--- config.mk ---
export PLATFORM = asap7
export DESIGN_NAME = pipe_alu_unit
export DESIGN_NICKNAME = d
export VERILOG_FILES = /design/src/rtl/alu_pkg.sv /design/src/rtl/alu_pipe_stage.sv /design/src/rtl/pipe_alu_unit.sv
export SDC_FILE = /design/constraint.sdc
export NUM_CORES = 1
export LEC_CHECK = 0
export BUFFER_PORTS_ARGS = -buffer_cell BUFx4_ASAP7_75t_R
export CORE_ASPECT_RATIO = 0.6
export CORE_MARGIN = 2
export CORE_UTILIZATION = 54
export CORNER = BC
export DETAILED_ROUTE_END_ITERATION = 8
export PLACE_DENSITY = 0.75
export SLEW_MARGIN = 20
export SYNTH_ARGS = -nofsm -noshare
export SYNTH_HDL_FRONTEND = slang
export SYNTH_HIERARCHICAL = 1
export SYNTH_MINIMUM_KEEP_SIZE = 0
export SYNTH_SLANG_ARGS = --single-unit
--- constraint.sdc ---
# times in ps, capacitances in fF
create_clock -name clk -period 470 [get_ports clk]
set_clock_uncertainty 5 [all_clocks]
set_input_delay 47 -clock clk [delete_from_list [all_inputs] [get_ports clk]]
set_output_delay 47 -clock clk [all_outputs]
set_load 10 [all_outputs]
--- src/rtl/alu_pkg.sv ---
// Shared types and the combinational ALU kernel for the pipelined integer unit.
// The kernel works at a fixed maximum width; the caller passes its real width.
package alu_pkg;

  localparam int ALU_OP_W  = 3;
  localparam int ALU_MAX_W = 64;
  localparam int ALU_IDX_W = $clog2(ALU_MAX_W);

  typedef enum logic [ALU_OP_W-1:0] {
    ALU_ADD = 3'b000,
    ALU_SUB = 3'b001,
    ALU_AND = 3'b010,
    ALU_OR  = 3'b011,
    ALU_XOR = 3'b100,
    ALU_SLT = 3'b101
  } alu_op_e;

  typedef struct packed {
    logic [ALU_MAX_W-1:0] result;
    logic                 ovf;
  } alu_res_t;

  // Operands must arrive zero-extended from 'width' bits; results are masked back to 'width'.
  function automatic alu_res_t alu_compute(input alu_op_e              op,
                                           input logic [ALU_MAX_W-1:0] a,
                                           input logic [ALU_MAX_W-1:0] b,
                                           input int unsigned          width);
    logic [ALU_MAX_W-1:0] mask;
    logic [ALU_MAX_W-1:0] sum;
    logic [ALU_MAX_W-1:0] diff;
    logic [ALU_IDX_W-1:0] msb;
    logic                 sa;
    logic                 sb;
    alu_res_t             r;
    mask = (width >= ALU_MAX_W) ? '1 : ((ALU_MAX_W'(1) << width) - ALU_MAX_W'(1));
    msb  = ALU_IDX_W'(width - 1);
    sum  = (a + b) & mask;
    diff = (a - b) & mask;
    sa   = a[msb];
    sb   = b[msb];
    r    = '0;
    case (op)
      ALU_ADD: begin
        r.result = sum;
        r.ovf    = (sa == sb) && (sum[msb] != sa);
      end
      ALU_SUB: begin
        r.result = diff;
        r.ovf    = (sa != sb) && (diff[msb] != sa);
      end
      ALU_AND: r.result = a & b;
      ALU_OR:  r.result = a | b;
      ALU_XOR: r.result = a ^ b;
      ALU_SLT: r.result = ALU_MAX_W'((sa != sb) ? sa : (a < b));
      default: r = '0;
    endcase
    return r;
  endfunction

endpackage

--- src/rtl/alu_pipe_stage.sv ---
// One pipeline slot {valid, result, tag, ovf}; clear kills only the valid bit,
// reset zeroes everything so the outputs read 0 after reset.
module alu_pipe_stage #(
  parameter int WIDTH = 32,
  parameter int TAG_W = 4
) (
  input  logic             clk,
  input  logic             rst,
  input  logic             en_i,
  input  logic             clr_i,
  input  logic             vld_i,
  input  logic [WIDTH-1:0] res_i,
  input  logic [TAG_W-1:0] tag_i,
  input  logic             ovf_i,
  output logic             vld_o,
  output logic [WIDTH-1:0] res_o,
  output logic [TAG_W-1:0] tag_o,
  output logic             ovf_o
);

  logic             vld_q, vld_d;
  logic [WIDTH-1:0] res_q, res_d;
  logic [TAG_W-1:0] tag_q, tag_d;
  logic             ovf_q, ovf_d;

  always_comb begin
    vld_d = vld_q;
    res_d = res_q;
    tag_d = tag_q;
    ovf_d = ovf_q;
    if (clr_i) begin
      vld_d = 1'b0;
    end else if (en_i) begin
      vld_d = vld_i;
      res_d = res_i;
      tag_d = tag_i;
      ovf_d = ovf_i;
    end
  end

  always_ff @(negedge clk) begin
    if (rst) begin
      vld_q <= 1'b0;
      res_q <= '0;
      tag_q <= '0;
      ovf_q <= 1'b0;
    end else begin
      vld_q <= vld_d;
      res_q <= res_d;
      tag_q <= tag_d;
      ovf_q <= ovf_d;
    end
  end

  assign vld_o = vld_q;
  assign res_o = res_q;
  assign tag_o = tag_q;
  assign ovf_o = ovf_q;

endmodule

--- src/rtl/pipe_alu_unit.sv ---
// Fully pipelined integer ALU: compute at entry, then LATENCY-deep shift chain
// with a single global stall, flush, and tag pass-through to the CDB.
module pipe_alu_unit
  import alu_pkg::*;
#(
  parameter int WIDTH   = 32,
  parameter int LATENCY = 4,
  parameter int TAG_W   = 4
) (
  input  logic                clk,
  input  logic                rst,
  input  logic                in_valid,
  output logic                in_ready,
  input  logic [ALU_OP_W-1:0] in_op,
  input  logic [WIDTH-1:0]    in_a,
  input  logic [WIDTH-1:0]    in_b,
  input  logic [TAG_W-1:0]    in_tag,
  input  logic                flush,
  output logic                out_valid,
  input  logic                out_ready,
  output logic [WIDTH-1:0]    out_result,
  output logic [TAG_W-1:0]    out_tag,
  output logic                out_ovf,
  output logic                busy
);

  logic [LATENCY-1:0]            vld_q;
  logic [LATENCY-1:0][WIDTH-1:0] res_q;
  logic [LATENCY-1:0][TAG_W-1:0] tag_q;
  logic [LATENCY-1:0]            ovf_q;

  logic     stall;
  logic     advance;
  logic     accept;
  alu_res_t alu_p0;
  logic [WIDTH-1:0] res_p0;
  logic     ovf_p0;

  // Stall is a plain global enable: bubbles are held, never squeezed out.
  assign stall    = vld_q[LATENCY-1] && !out_ready;
  assign advance  = !stall;
  assign in_ready = !stall;
  assign accept   = in_valid && in_ready;

  // Stage 0 boundary: result computed from the issue bus as it is accepted.
  always_comb begin
    alu_p0 = alu_compute(alu_op_e'(in_op), ALU_MAX_W'(in_a), ALU_MAX_W'(in_b), WIDTH);
    res_p0 = WIDTH'(alu_p0.result);
    ovf_p0 = alu_p0.ovf;
  end

  for (genvar i = 0; i < LATENCY; i++) begin : g_stage
    logic             vld_in;
    logic [WIDTH-1:0] res_in;
    logic [TAG_W-1:0] tag_in;
    logic             ovf_in;

    if (i == 0) begin : g_head
      assign vld_in = accept;
      assign res_in = res_p0;
      assign tag_in = in_tag;
      assign ovf_in = ovf_p0;
    end else begin : g_tail
      assign vld_in = vld_q[i-1];
      assign res_in = res_q[i-1];
      assign tag_in = tag_q[i-1];
      assign ovf_in = ovf_q[i-1];
    end

    alu_pipe_stage #(
      .WIDTH (WIDTH),
      .TAG_W (TAG_W)
    ) u_stage (
      .clk   (clk),
      .rst   (rst),
      .en_i  (advance),
      .clr_i (flush),
      .vld_i (vld_in),
      .res_i (res_in),
      .tag_i (tag_in),
      .ovf_i (ovf_in),
      .vld_o (vld_q[i]),
      .res_o (res_q[i]),
      .tag_o (tag_q[i]),
      .ovf_o (ovf_q[i])
    );
  end

  // Output boundary: last stage drives the CDB.
  assign out_valid  = vld_q[LATENCY-1];
  assign out_result = res_q[LATENCY-1];
  assign out_tag    = tag_q[LATENCY-1];
  assign out_ovf    = ovf_q[LATENCY-1];
  assign busy       = |vld_q;

endmodule
--- asap7_excerpts/config.mk ---
# From asap7/config.mk (excerpt)
# The design's config.mk overrides what is set with ?=.
export DONT_USE_CELLS          = *x1p*_ASAP7* *xp*_ASAP7*
export DONT_USE_CELLS          += SDF* ICG*
export IO_PLACER_H             ?= M4
export IO_PLACER_V             ?= M5
export PLACE_DENSITY ?= 0.60
export MIN_ROUTING_LAYER       ?= M2
export MIN_CLK_ROUTING_LAYER   ?= M4
export MAX_ROUTING_LAYER       ?= M7
--- asap7_excerpts/tech.lef ---
# From asap7/lef/asap7_tech_1x_201209.lef (excerpt)
LAYER M1
  TYPE ROUTING ;
  DIRECTION VERTICAL ;
  PITCH 0.036 ;
  WIDTH 0.018 ;
END M1
LAYER M2
  TYPE ROUTING ;
  DIRECTION HORIZONTAL ;
  WIDTH 0.018 ;
  PITCH 0.045 0.036 ;
END M2
LAYER M3
  TYPE ROUTING ;
  DIRECTION VERTICAL ;
  PITCH 0.036 ;
  WIDTH 0.018 ;
END M3
LAYER M4
  TYPE ROUTING ;
  DIRECTION HORIZONTAL ;
  PITCH 0.048 ;
  WIDTH 0.024 ;
END M4
LAYER M5
  TYPE ROUTING ;
  DIRECTION VERTICAL ;
  PITCH 0.048 ;
  WIDTH 0.024 ;
END M5
LAYER M6
  TYPE ROUTING ;
  DIRECTION HORIZONTAL ;
  PITCH 0.064 ;
  WIDTH 0.032 ;
END M6
LAYER M7
  TYPE ROUTING ;
  DIRECTION VERTICAL ;
  PITCH 0.064 ;
  WIDTH 0.032 ;
  TYPE ROUTING ;
  DIRECTION VERTICAL ;
END M7
# From asap7/lef/asap7sc7p5t_28_R_1x_220121a.lef (excerpt)
SITE asap7sc7p5t
  CLASS CORE ;
  SIZE 0.054 BY 0.270 ;
END asap7sc7p5t
--- asap7_excerpts/setRC.tcl ---
# From asap7/setRC.tcl (excerpt)
# kohm/um and fF/um, for estimates until the routed wires are extracted.
set_layer_rc -layer M2 -resistance 4.62311E-02 -capacitance 1.84542E-01
set_layer_rc -layer M3 -resistance 3.63251E-02 -capacitance 1.53955E-01
set_layer_rc -layer M4 -resistance 2.03083E-02 -capacitance 1.89434E-01
set_layer_rc -layer M5 -resistance 1.93005E-02 -capacitance 1.71593E-01
set_layer_rc -layer M6 -resistance 1.18619E-02 -capacitance 1.76146E-01
set_layer_rc -layer M7 -resistance 1.25311E-02 -capacitance 1.47030E-01
set_wire_rc -signal -resistance 3.23151E-02 -capacitance 1.73323E-01
set_wire_rc -clock -resistance 5.13971E-02 -capacitance 1.44549E-01
--- asap7_excerpts/cells.lib ---
/* An excerpt, not the whole library; the values are those that the flow read. Cells: for some kinds
   of gate, the type with the most instances after synthesis (run 1). All files have the units and
   conditions of the first. Other cells, attributes and tables are omitted. */
/* asap7/lib/NLDM/asap7sc7p5t_INVBUF_RVT_FF_nldm_220122.lib.gz */
library (asap7sc7p5t_INVBUF_RVT_FF_nldm_211120) {
  delay_model : table_lookup;
  capacitive_load_unit (1,ff);
  leakage_power_unit : "1pW";
  time_unit : "1ps";
  voltage_unit : "1V";
  nom_temperature : 0;
  nom_voltage : 0.77;
  operating_conditions (PVT_0P77V_0C) {
    process : 1;
    temperature : 0;
    voltage : 0.77;
  }
  cell (INVx1_ASAP7_75t_R) {
    area : 0.04374;
    leakage_power () {
      value : 32.6162;
    }
    pin (Y) {
      direction : output;
      function : "!A";
    }
    pin (A) {
      direction : input;
      capacitance : 0.683716;
      rise_capacitance : 0.683678;
      fall_capacitance : 0.683716;
    }
  }
}
/* asap7/lib/NLDM/asap7sc7p5t_OA_RVT_FF_nldm_211120.lib.gz */
library (asap7sc7p5t_OA_RVT_FF_nldm_211120) {
  cell (OA211x2_ASAP7_75t_R) {
    area : 0.11664;
    leakage_power () {
      value : 109.87;
    }
    pin (Y) {
      direction : output;
      function : "(A1 * B * C) + (A2 * B * C)";
    }
    pin (A1) {
      direction : input;
      capacitance : 0.541166;
      rise_capacitance : 0.536639;
      fall_capacitance : 0.541166;
    }
    pin (A2) {
      direction : input;
      capacitance : 0.570419;
      rise_capacitance : 0.570067;
      fall_capacitance : 0.570419;
    }
    pin (B) {
      direction : input;
      capacitance : 0.437017;
      rise_capacitance : 0.437017;
      fall_capacitance : 0.430291;
    }
    pin (C) {
      direction : input;
      capacitance : 0.447261;
      rise_capacitance : 0.447261;
      fall_capacitance : 0.439142;
    }
  }
}
/* asap7/lib/NLDM/asap7sc7p5t_SIMPLE_RVT_FF_nldm_211120.lib.gz */
library (asap7sc7p5t_SIMPLE_RVT_FF_nldm_250407) {
  cell (OR3x1_ASAP7_75t_R) {
    area : 0.08748;
    cell_leakage_power : 72.8067;
    leakage_power () {
      value : 72.8067;
    }
    pin (Y) {
      direction : output;
      function : "(A) + (B) + (C)";
    }
    pin (A) {
      direction : input;
      capacitance : 0.653695;
      rise_capacitance : 0.653695;
      fall_capacitance : 0.652467;
    }
    pin (B) {
      direction : input;
      capacitance : 0.613187;
      rise_capacitance : 0.60146;
      fall_capacitance : 0.613187;
    }
    pin (C) {
      direction : input;
      capacitance : 0.646268;
      rise_capacitance : 0.633163;
      fall_capacitance : 0.646268;
    }
  }
}
/* asap7/lib/NLDM/asap7sc7p5t_SEQ_RVT_FF_nldm_220123.lib */
library (asap7sc7p5t_SEQ_RVT_FF_nldm_220123) {
  cell (DFFLQNx1_ASAP7_75t_R) {
    area : 0.2916;
    leakage_power () {
      value : 150.698;
    }
    pin (QN) {
      direction : output;
      function : "IQN";
    }
    pin (CLK) {
      direction : input;
      capacitance : 0.522936;
      rise_capacitance : 0.522936;
      fall_capacitance : 0.52255;
    }
    pin (D) {
      direction : input;
      capacitance : 0.620617;
      rise_capacitance : 0.620617;
      fall_capacitance : 0.618466;
    }
    ff (IQN,IQNN) {
      clocked_on : "!CLK";
      next_state : "!D";
    }
  }
}
* The excerpt's cells in the synthesized netlist (run 1)
** Cells by type
- INVx1 :: number 231, area of all instances 10.104 µm²
- OR3x1 :: number 164, area of all instances 14.347 µm²
- OA211x2 :: number 158, area of all instances 18.429 µm²
- DFFLQNx1 :: number 152, area of all instances 44.323 µm²
- types not in the excerpt (40) :: number 781, area of all instances 87.947 µm²
- total :: number 1486, area of all instances 175.150 µm²

==> metrics.md, run 1 <==
| Metric | Value |
|---|---|
| Net Count, Synth | `between 1500 and 2000` |
| Antenna diode count | `0` |
| Die width | `27.3 um` |
| Post-DP Area | `203 um2` |
| # rows | `between 50 and 60` |
| Routed Antenna Nets | `0` |
| Yosys cell types | `between 40 and 50` |
| CP Data Arrival Time | `326 ps` |
| Async SR Flop Fraction | `0%` |
| Core Region | `319 um2` |
| Total power per unit cell area | `approximately 8500 nW/um2` |
| Multi-input gate area | `109 um2` |
| Routed wire per std cell | `2.30 um` |
| Finished Cell Area | `216 um2` |
| Mapped Cells | `1486` |
| Area grow syn2layout | `23.1%` |
| Routed Wire Length | `4390 um` |
| Synth top area cells | `DFFLQNx1 (25%), OA211x2 (11%), OR3x1 (8.2%), INVx1 (5.8%), MAJx2 (5.5%)` |
| Buffers & Inverters on Critical Path | `3` |
| R2R depth | `6` |
| Clock Sinks | `between 150 and 200` |
| Ys flop type | `DFFLQNx1` |
| R2R Setup Slk | `between 200 and 300 ps` |
| Crit path launch type | `primary input` |
| Global-route wire length before repair | `6830 um` |
| Post-Syn Area | `~180 um2` |
| 1st-iter DRT viols | `~360` |
| Failing checks | `negative setup slack` |
| Cells along the critical path | `BUFx6f -> XOR2x2 -> BUFx3 -> AND4x1 -> OA211x2 -> AO211x2 -> AO21x2 -> AO21x1 -> AO221x1 -> BUFx3 -> NOR3x1 -> OR4x1 -> OR3x1 -> OA211x2` |
| Total Routing Usage GR | `a little over a tenth` |
| CTS Buffer Depth | `2` |
| Worst hold stages | `2` |
| P_leak | `roughly 160 nW` |
| Residual DRC | `0` |
| CTS root buf | `BUFx8` |
| Worst skew pair latency | `60 ps` |
| WS Path Type | `primary input to flop` |
| IO Pins | `116` |
| Starting Density | `between 50% and 60%` |
| Quantity of I/O buffers inserted on ports | `115` |
| Largest net degree at the start of global routing | `39` |
| Worst Path Max Fanout | `8` |
| Ys Warns | `36` |
| Worst path max stage delay | `28 ps` |
| Fraction of layout cells with a size suffix above 1 | `52.5%` |
| Clock-pin slew on the worst setup and hold paths | `9 ps` |
| Final Slew Violations | `0` |
| Worst IR Drop VDD | `approximately 0.0061 V` |
| CP endpoint kind | `flop` |
| CP required | `275 ps` |
| Worst-Margin Slew | `99.2 ps` |
| Aggregate global routing overflow | `0` |
| Dpl cells | `1852` |
| Final hold viol count | `0` |
| Hold WS | `between 40 and 50 ps` |
| Vias in the first global route | `13700` |
| Most frequent cells after synthesis | `INVx1 (231), OR3x1 (164), OA211x2 (158), DFFLQNx1 (152), AO21x1 (97)` |
| Sequential share of the synthesized area | `25.3%` |
| CTS Buf Count | `17` |
| CP delay by family, top | `compound AO/OA/AOI/OAI gates` |
| Cell taking the most area after synthesis | `DFFLQNx1` |
| Most frequent cell after synthesis | `INVx1` |
| Die Ht | `18.0 um` |
| # setup viols final | `26` |
| Die area | `slightly below 500 um2` |
| Area share of the largest cell type after synthesis | `about a quarter` |
| M4 WL | `614 um` |
| Hold path startpoint | `g_stage[3].u_stage/res_o[13]` |
| Max H-tree Level | `4` |
| Maximum Capacitance Violations | `0` |
| Worst Hold Path EP | `g_stage[3].u_stage/res_o[13]` |
| Synth Register Bits | `152` |
| Final nets | `1875` |
| Register area | `about 44 um2` |
| Via count | `15100` |
| Slowest CP cell | `OR4x1` |
| Gpl congestion | `a little over 0.6` |
| Fill count | `1652` |
| Tot Pwr | `roughly 0.0018 W` |
| Detailed Place HPWL | `3460 um` |
| CTS tree | `built` |
| Vias per cell | `7.90` |
| RR Startpoint | `g_stage[3].u_stage/vld_o` |
| RSZ-0062 raised after global routing | `yes` |
| Initial DRT Pass Iterations | `4` |
| Routed M2 length | `1680 um` |
| WL M3 | `just under 2000 um` |
| R2r endpoint | `g_stage[0].u_stage/tag_o[0]` |
| Slew Limit Headroom | `69.0%` |
| Pre-CTS setup slack | `-117 ps` |
| Worst Slack Setup Final | `-50.7 ps` |
| Fin cells | `about 1900` |
| Run status | `finished, violations left` |
| Mean post-synth cell area | `approximately 0.12 um2` |
| Hold WC Path Type | `flop to flop` |
## cell type report
cell class,instances,share of cell area [%]
Timing Repair Buffer,409,19.0
Inverter,235,4.89
Tap cell,102,1.38
Clock inverter,4,0.135
Multi-Input combinational cell,981,50.8
Clock buffer,28,3.32
Sequential cell,152,20.6
## state kept, by name (all words and copies together), names as in the netlist
register / count
g_stage.u_stage/vld_o: 4
g_stage.u_stage/res_o: 128
g_stage.u_stage/ovf_o: 4
g_stage.u_stage/tag_o: 16
## layer usage
metal	global-route usage, %	part of all wire, %
M6	0	0
M3	19.4	45
M2	26.1	38
M4	3.45	14
M5	2.37	3.0
M7	0	0
## repair_timing
action / 4_1_cts / 5_1_grt
resized for setup: 93 / 12
setup buffers: 19 / 9
hold buffers: 0 / 0
pin swaps: 97 / 59
endpoints found under the setup margin: 27 / 26
## per-stage QoR
step                      TNS (ps)  utilization (%)
final                         -886             67.6
after global routing          -954             67.6
after CTS                     -795             67.2
after detailed placement     -2888             63.5
after global placement       -2811             63.5
after floorplan              -1909                -
## worst register-to-register path: cells and delay by family (launching register included)
family	cells	stage delay, ps
compound gates	1	26
buf+inv	3	66
flops	1	35
simple gates	2	67
## kinds of logic after synthesis
logic type | synth area share (%)
and+or+nand+nor | 21.0
buffers and inverters | 12.7
xor gates and xnor gates | 7.02
AOI/OAI and AO/OA | 28.1
DFF | 25.3
adders and majority gates | 5.82
## cell usage in the layout, fill, tap and decap left out, types with 32 or more instances in the layout
| cell type | Yosys | final |
|---|---|---|
| OR3x1 | 164 | 164 |
| AND2x2 | 96 | 87 |
| BUFx4 | 0 | 80 |
| XOR2x2 | 33 | 33 |
| AND3x1 | 44 | 42 |
| OA211x2 | 158 | 158 |
| DFFLQNx1 | 152 | 152 |
| MAJx2 | 73 | 73 |
| NAND2x1 | 32 | 32 |
| BUFx6f | 9 | 44 |
| AO21x1 | 97 | 87 |
| OA21x2 | 36 | 36 |
| BUFx3 | 20 | 263 |
| XNOR2x2 | 36 | 36 |
| INVx1 | 231 | 227 |
## where the power goes
group / internal (W) / switching [W] / leakage (nW)
Clock: 0.000432 / 0.000212 / 7.24
Combinational: 0.000364 / 0.000297 / 124
Sequential: 0.000521 / 0.00000901 / 24.6
## how the worst max path moves through the flow
stage                  start                            to  cells after the start
finish               in_a[4]  g_stage[0].u_stage/res_o[24]                     14
global route         in_b[3]  g_stage[0].u_stage/res_o[31]                     14
CTS                  in_b[3]  g_stage[0].u_stage/res_o[31]                     14
detailed placement   in_a[0]  g_stage[0].u_stage/res_o[24]                     15
global placement    in_a[17]  g_stage[0].u_stage/res_o[31]                     14
floorplan            in_a[4]  g_stage[0].u_stage/res_o[31]                     15
Note: power is estimated with default switching activity, not from simulation.
==> run 2, diff against run 1 <==
--- a/config.mk
+++ b/config.mk
@@ -7,7 +7,6 @@
 export LEC_CHECK = 0
 export BUFFER_PORTS_ARGS = -buffer_cell BUFx4_ASAP7_75t_R
 export CORE_ASPECT_RATIO = 0.6
-export CORE_MARGIN = 2
 export CORE_UTILIZATION = 54
 export CORNER = BC
 export DETAILED_ROUTE_END_ITERATION = 8
==> constraint.sdc (replaced) <==
# times in ps, capacitances in fF
create_clock -name clk -period 470 [get_ports clk]
set_clock_uncertainty 5 [all_clocks]
set_input_delay 47 -clock clk [delete_from_list [all_inputs] [get_ports clk]]
set_output_delay 47 -clock clk [all_outputs]
set_load 5 [all_outputs]
==> run 2 against run 1 <==
Compared with the run above: the run still ends with negative setup slack unresolved; largest cell class unchanged; non-clock buffer count rose by 28; critical path depth down 1; power up 4.2%; final cell count is 1.5% higher; global-route usage is 2.5 points higher; routed wire length down 0.91%; sequential share of layout area shrank 0.37 points; utilization grew 1.1 points; combinational power about the same; critical path type unchanged; first-iteration DRC count is 18% higher.
==> metrics.md, run 2 (synthesis gave the netlist of run 1 again) <==
| Metric | Value |
|---|---|
| IO Pins | `116 (unchanged)` |
| Residual DRC | `0 (unchanged)` |
| Final Slew Violations | `0 (unchanged)` |
| Slew Limit Headroom | `59.1% (-9.9 points)` |
| Routed Wire Length | `4350 um (-0.91%)` |
| Total power per unit cell area | `8710 nW/um2 (+2.3%)` |
| Final nets | `1903 (+1.5%)` |
| Crit path launch type | `primary input` |
| Routed wire per std cell | `2.24 um (-2.3%)` |
| Total Routing Usage GR | `13.0% (+2.5 points)` |
| Area grow syn2layout | `25.4%` |
| Die width | `25.3 um (-7.3%)` |
| Max H-tree Level | `4 (unchanged)` |
| Detailed Place HPWL | `3390 um (-2.0%)` |
| Die Ht | `16.0 um (-11%)` |
| RSZ-0062 raised after global routing | `yes` |
| Initial DRT Pass Iterations | `4 (unchanged)` |
| Routed M2 length | `1690 um (+0.71%)` |
| CP endpoint kind | `flop` |
| WL M3 | `1910 um (-2.7%)` |
| Clock-pin slew on the worst setup and hold paths | `10 ps (about the same)` |
| P_leak | `159 nW (+2.4%)` |
| Run status | `finished, violations left` |
| Worst-Margin Slew | `131 ps (+31.6 ps)` |
| Failing checks | `negative setup slack` |
| Most frequent cells in the layout | `BUFx3 (276), INVx1 (227), OR3x1 (164)` |
| Worst Path Max Fanout | `8 (unchanged)` |
| Routed Antenna Nets | `0 (unchanged)` |
| Core Region | `320 um2 (+0.23%)` |
| Clock Sinks | `152 (unchanged)` |
| CTS Buf Count | `17 (unchanged)` |
| Vias per cell | `7.91 (+0.13%)` |
| Maximum Capacitance Violations | `0 (unchanged)` |
| Gpl congestion | `0.643 (+4.4%)` |
| Aggregate global routing overflow | `0 (unchanged)` |
| Quantity of I/O buffers inserted on ports | `115 (unchanged)` |
| Antenna diode count | `0 (unchanged)` |
| CTS Buffer Depth | `2 (unchanged)` |
| CTS root buf | `BUFx8` |
| Finished Cell Area | `220 um2 (+1.8%)` |
| Largest net degree at the start of global routing | `65 (+67%)` |
| WS Path Type | `primary input to flop` |
| # rows | `51 (unchanged)` |
| Hold WC Path Type | `flop to flop` |
| Via count | `15300 (+1.6%)` |
| CP required | `274 ps (about the same)` |
| Fraction of layout cells with a size suffix above 1 | `53.3% (+0.83 points)` |
| CTS tree | `built` |
| Post-DP Area | `204 um2 (+0.96%)` |
| Worst IR Drop VDD | `0.00393 V (-36%)` |
| Starting Density | `54.8% (-0.13 points)` |
| Die area | `403 um2 (-18%)` |
| CTS Hold Buffers Added | `0 (unchanged)` |
| Max FFs per register | `128 (unchanged)` |
| Global-route wire length before repair | `6810 um (-0.18%)` |
| Worst skew pair latency | `60 ps (about the same)` |
| Final hold viol count | `0 (unchanged)` |
| Dpl cells | `1873 (+1.1%)` |
| Vias in the first global route | `13900 (+1.4%)` |
| Worst Slack Setup Final | `-51.1 ps (-0.438 ps)` |
| # setup viols final | `26 (unchanged)` |
| M4 WL | `627 um (+2.1%)` |
| Most common cell after layout, fill and taps aside | `BUFx3` |
| Fin cells | `1939 (+1.5%)` |
| 1st-iter DRT viols | `429 (+18%)` |
| CP Data Arrival Time | `325 ps (about the same)` |
[run 2: cell types whose count changed in the layout (fill, tap and decap cells not counted), sizes merged]
cell,change
BUF,+24
INV,+4
[run 2: layout make-up]
class / instances / area (um2)
flip-flops and latches: 152 / 44.3
clock inverters: 8 / 0.744
fillers: 1630 / 100
inverters: 235 / 10.6
clock buffers: 24 / 7.76
repair buffers: 437 / 44.0
multi-input cells: 981 / 109
well taps: 102 / 2.97
[run 2: timing repair]
item / in CTS / in global routing
pin swaps: 123 / 62
endpoints found under the setup margin: 28 / 27
setup buffers: 27 / 7
endpoints found under the hold margin: 0 / 0
gates resized for setup: 106 / 16
[run 2: worst paths after layout]
kind                                startpoint                            to  slack (ps)  cells past startpoint
setup reg to reg      g_stage[3].u_stage/vld_o   g_stage[3].u_stage/res_o[4]         260                      6
hold / removal    g_stage[0].u_stage/res_o[30]  g_stage[0].u_stage/res_o[30]          49                      2
hold reg to reg   g_stage[0].u_stage/res_o[30]  g_stage[0].u_stage/res_o[30]          49                      2
setup / recovery                       in_a[4]  g_stage[0].u_stage/res_o[16]         -51                     13
[run 2: stage by stage]
step           hold WS [ps]  setup TNS, ps  util, %  total power [W]  setup WS (ps)
6_report               49.0           -955     68.7          0.00191          -51.1
5_1_grt                50.2          -1011     68.7          0.00195          -55.1
4_1_cts                45.5           -845     68.3          0.00190          -48.3
3_5_place_dp           48.7          -2985     64.0          0.00116           -121
3_3_place_gp           49.0          -2894     64.0          0.00116           -117
2_1_floorplan          47.9          -1909        -         0.000988           -117
[run 2: metal layers]
layer  up-vias  track usage (%)  part of all wire [%]
M7           -                0                     0
M6           2                0                 0.023
M5           4             2.54                   2.7
M4         135             4.84                    14
M3        1109             23.9                    44
M2        8239             32.1                    39
M1        5847                -                     -
[run 2: critical path, stage by stage]
cell and delay, ps:
BUFx12f 10, XOR2x2 24, BUFx3 19, AND4x1 23
OA211x2 22, AO211x2 23, AO21x2 21, AO21x1 18
XNOR2x2 25, AO222x2 28, AO21x1 18, OR3x1 19
OA211x2 27
[run 2: power breakdown]
part / switching (W) / internal (W)
clock: 0.000234 / 0.000491
combinational: 0.000286 / 0.000372
sequential: 0.00000909 / 0.000521
total: 0.000528 / 0.00138
==> run 3, diff against run 2 <==
--- a/config.mk
+++ b/config.mk
@@ -5,12 +5,13 @@
 export SDC_FILE = /design/constraint.sdc
 export NUM_CORES = 1
 export LEC_CHECK = 0
+export ABC_AREA = 1
 export BUFFER_PORTS_ARGS = -buffer_cell BUFx4_ASAP7_75t_R
 export CORE_ASPECT_RATIO = 0.6
 export CORE_UTILIZATION = 54
 export CORNER = BC
 export DETAILED_ROUTE_END_ITERATION = 8
-export PLACE_DENSITY = 0.75
+export PLACE_DENSITY = 0.74
 export SLEW_MARGIN = 20
 export SYNTH_ARGS = -nofsm -noshare
 export SYNTH_HDL_FRONTEND = slang
==> run 3 against run 2 <==
Compared with the run above: first-iteration DRC count down 28%; synthesized cell count up 27%; largest cell class unchanged; register-to-register slack worse by 26 ps; largest power group unchanged; routed wire length up 16%; the flow now finishes without violations.
==> metrics.md, run 3 <==
| Metric | Value |
|---|---|
| Finished Cell Area | `274 um2 (+25%)` |
| Gpl congestion | `0.636 (-0.98%)` |
| TNS Setup | `0 ps (+955 ps)` |
| Run status | `complete, no violations` |
| Worst IR Drop VDD | `0.00514 V (+31%)` |
| Crit path launch type | `primary input` |
| Fraction of layout cells with a size suffix above 1 | `35.4% (-18 points)` |
| Most common cell after layout, fill and taps aside | `BUFx3` |
| Max FFs per register | `128 (unchanged)` |
| Finished Core Util | `64.4% (-4.2 points)` |
| Worst skew pair latency | `62 ps (about the same)` |
| Core Region | `425 um2 (+33%)` |
| Total Routing Usage GR | `11.8% (-1.2 points)` |
| Hold WC Path Type | `flop to flop` |
| Final nets | `2327 (+22%)` |
| Aggregate global routing overflow | `0 (unchanged)` |
| Area grow syn2layout | `18.2%` |
| Slew Limit Headroom | `60.9% (+1.8 points)` |
| Sequential share of the synthesized area | `19.1% (-6.2 points)` |
| Antenna diode count | `0 (unchanged)` |
| Most frequent cell after synthesis | `AOI21x1` |
| Total power per unit cell area | `6930 nW/um2 (-20%)` |
| Cell taking the most area after synthesis | `DFFLQNx1` |
| Die width | `28.7 um (+14%)` |
| Residual DRC | `0 (unchanged)` |
| Mapped Cells | `1892 (+27%)` |
| CTS root buf | `BUFx8` |
| Vias in the first global route | `15900 (+15%)` |
| Post-DP Area | `262 um2 (+28%)` |
| Max H-tree Level | `4 (unchanged)` |
| Pre-CTS setup slack | `-51.1 ps (+69.4 ps)` |
| R2R Setup Slk | `233 ps (-26 ps)` |
| Detailed Place HPWL | `4230 um (+25%)` |
| Maximum Capacitance Violations | `0 (unchanged)` |
| Routed wire per std cell | `2.10 um (-6.2%)` |
| Synth top area cells | `DFFLQNx1 (19%), AOI21x1 (15%), OAI21x1 (14%), NAND3x1 (11%), NAND2x1 (6.2%)` |
| Routed Wire Length | `5060 um (+16%)` |
| Yosys cell types | `40 (-9.1%)` |
| Async SR Flop Fraction | `0% (unchanged)` |
| Final hold viol count | `0 (unchanged)` |
| Starting Density | `54.5% (-0.28 points)` |
| Die area | `518 um2 (+29%)` |
| Via count | `17300 (+13%)` |
| Dpl cells | `2353 (+26%)` |
| Clock Sinks | `152 (unchanged)` |
| Synth Register Bits | `152 (unchanged)` |
| IO Pins | `116 (unchanged)` |
| Fin cells | `2409 (+24%)` |
| Worst Slack Setup Final | `1.69 ps (+52.8 ps)` |
| Worst Path Max Fanout | `5 (-3)` |
| Most frequent cells after synthesis | `AOI21x1 (295), OAI21x1 (271), INVx1 (237), NAND2x1 (165), NAND3x1 (162)` |
| Vias per cell | `7.19 (-9.1%)` |
| Global-route wire length before repair | `7960 um (+17%)` |
| Ys Warns | `36 (unchanged)` |
| CP endpoint kind | `flop` |
| # setup viols final | `0 (-100%)` |
| Final Slew Violations | `0 (unchanged)` |
| Mean post-synth cell area | `0.122 um2 (+3.8%)` |
| CTS Buffer Depth | `2 (unchanged)` |
| # rows | `59 (+16%)` |
| CTS tree | `built` |
| 1st-iter DRT viols | `309 (-28%)` |
| Ys flop type | `DFFLQNx1` |
| Most frequent cells in the layout | `BUFx3 (296), AOI21x1 (295), OAI21x1 (271)` |
| Net Count, Synth | `1971 (+26%)` |
| WS Path Type | `primary input to flop` |
| CTS Buf Count | `17 (unchanged)` |
| Post-Syn Area | `232 um2 (+32%)` |
| Clock-pin slew on the worst setup and hold paths | `10 ps (about the same)` |
| Routed Antenna Nets | `0 (unchanged)` |
| P_leak | `184 nW (+16%)` |
| Quantity of I/O buffers inserted on ports | `115 (unchanged)` |
| Largest net degree at the start of global routing | `48 (-26%)` |
| Area share of the largest cell type after synthesis | `19.1% (-6.2 points)` |
| CP Data Arrival Time | `272 ps (-54 ps)` |
| Die Ht | `18.0 um (+13%)` |
| Worst-Margin Slew | `125 ps (-5.68 ps)` |
| CP required | `273 ps (about the same)` |
| Initial DRT Pass Iterations | `4 (unchanged)` |
==> run 3: logic make-up (layout without fill, tap and decap cells) <==
group / count (synthesis) / after routing / share of synthesized area, %
adder cells (fa/ha/maj): 6 / 6 / 0.434
buffers and inverters: 456 / 825 / 15.6
flip-flops: 152 / 152 / 19.1
AND/OR/NAND/NOR: 550 / 550 / 26.6
AO/OA/AOI/OAI: 649 / 649 / 32.8
XOR/XNOR: 79 / 79 / 5.48
==> run 3: where the power goes <==
group          switching, W  internal [W]
logic              0.000382      0.000291
registers        0.00000722      0.000505
clock network      0.000239      0.000473
total              0.000628       0.00127
==> run 3: layer usage <==
layer  part of all wire [%]  track usage, %  up-vias  wire length, um
M5                      1.6            1.50        0               83
M4                       13            3.43      103              651
M2                       40            29.9     9310             2010
M3                       46            22.6     1053             2320
M7                        0               0        -                0
M1                        -               -     6860                -
M6                        0               0        0                0
==> run 3: what timing repair did <==
| action | CTS | global route |
|---|---|---|
| pin swaps | 1 | 35 |
| hold buffers | 0 | 0 |
| setup buffers | 1 | 23 |
| gates resized for setup | 0 | 33 |
| setup endpoints to repair | 1 | 2 |
==> run 3: worst paths after layout <==
path | from | end | cells past startpoint
max | in_a[5] | g_stage[0].u_stage/res_o[21] | 13
min reg2reg | g_stage[3].u_stage/tag_o[3] | g_stage[3].u_stage/tag_o[3] | 3
max reg2reg | g_stage[3].u_stage/vld_o | g_stage[0].u_stage/res_o[31] | 6
min | g_stage[3].u_stage/tag_o[3] | g_stage[3].u_stage/tag_o[3] | 3
==> run 3: worst max-delay path: stages <==
cell     delay (ps)
BUFx4            17
BUFx3            17
XOR2x2           32
NAND2x2          12
OR2x6            23
OR2x2            17
OAI21x1          20
AOI21x1          16
OR2x2            20
AOI21x1           9
NAND2x1          11
NAND3x1          15
AOI21x1          10
==> run 3: stage by stage <==
| step | power, W | hold slack, ps |
|---|---|---|
| finish | 0.00190 | 45.4 |
| global route | 0.00194 | 47.7 |
| CTS | 0.00188 | 45.6 |
| detailed placement | 0.00118 | 46.0 |
| global placement | 0.00117 | 45.5 |
| floorplan | 0.00101 | 46.9 |
==> run 3: area by class of cell <==
| class | instances | area (um2) |
|---|---|---|
| multi-input cells | 1284 | 153 |
| well taps | 148 | 4.32 |
| inverters | 330 | 17.7 |
| clock inverters | 7 | 1.14 |
| flip-flops and latches | 152 | 44.3 |
| repair buffers | 463 | 45.7 |
| fillers | 2050 | 151 |
| clock buffers | 25 | 7.55 |
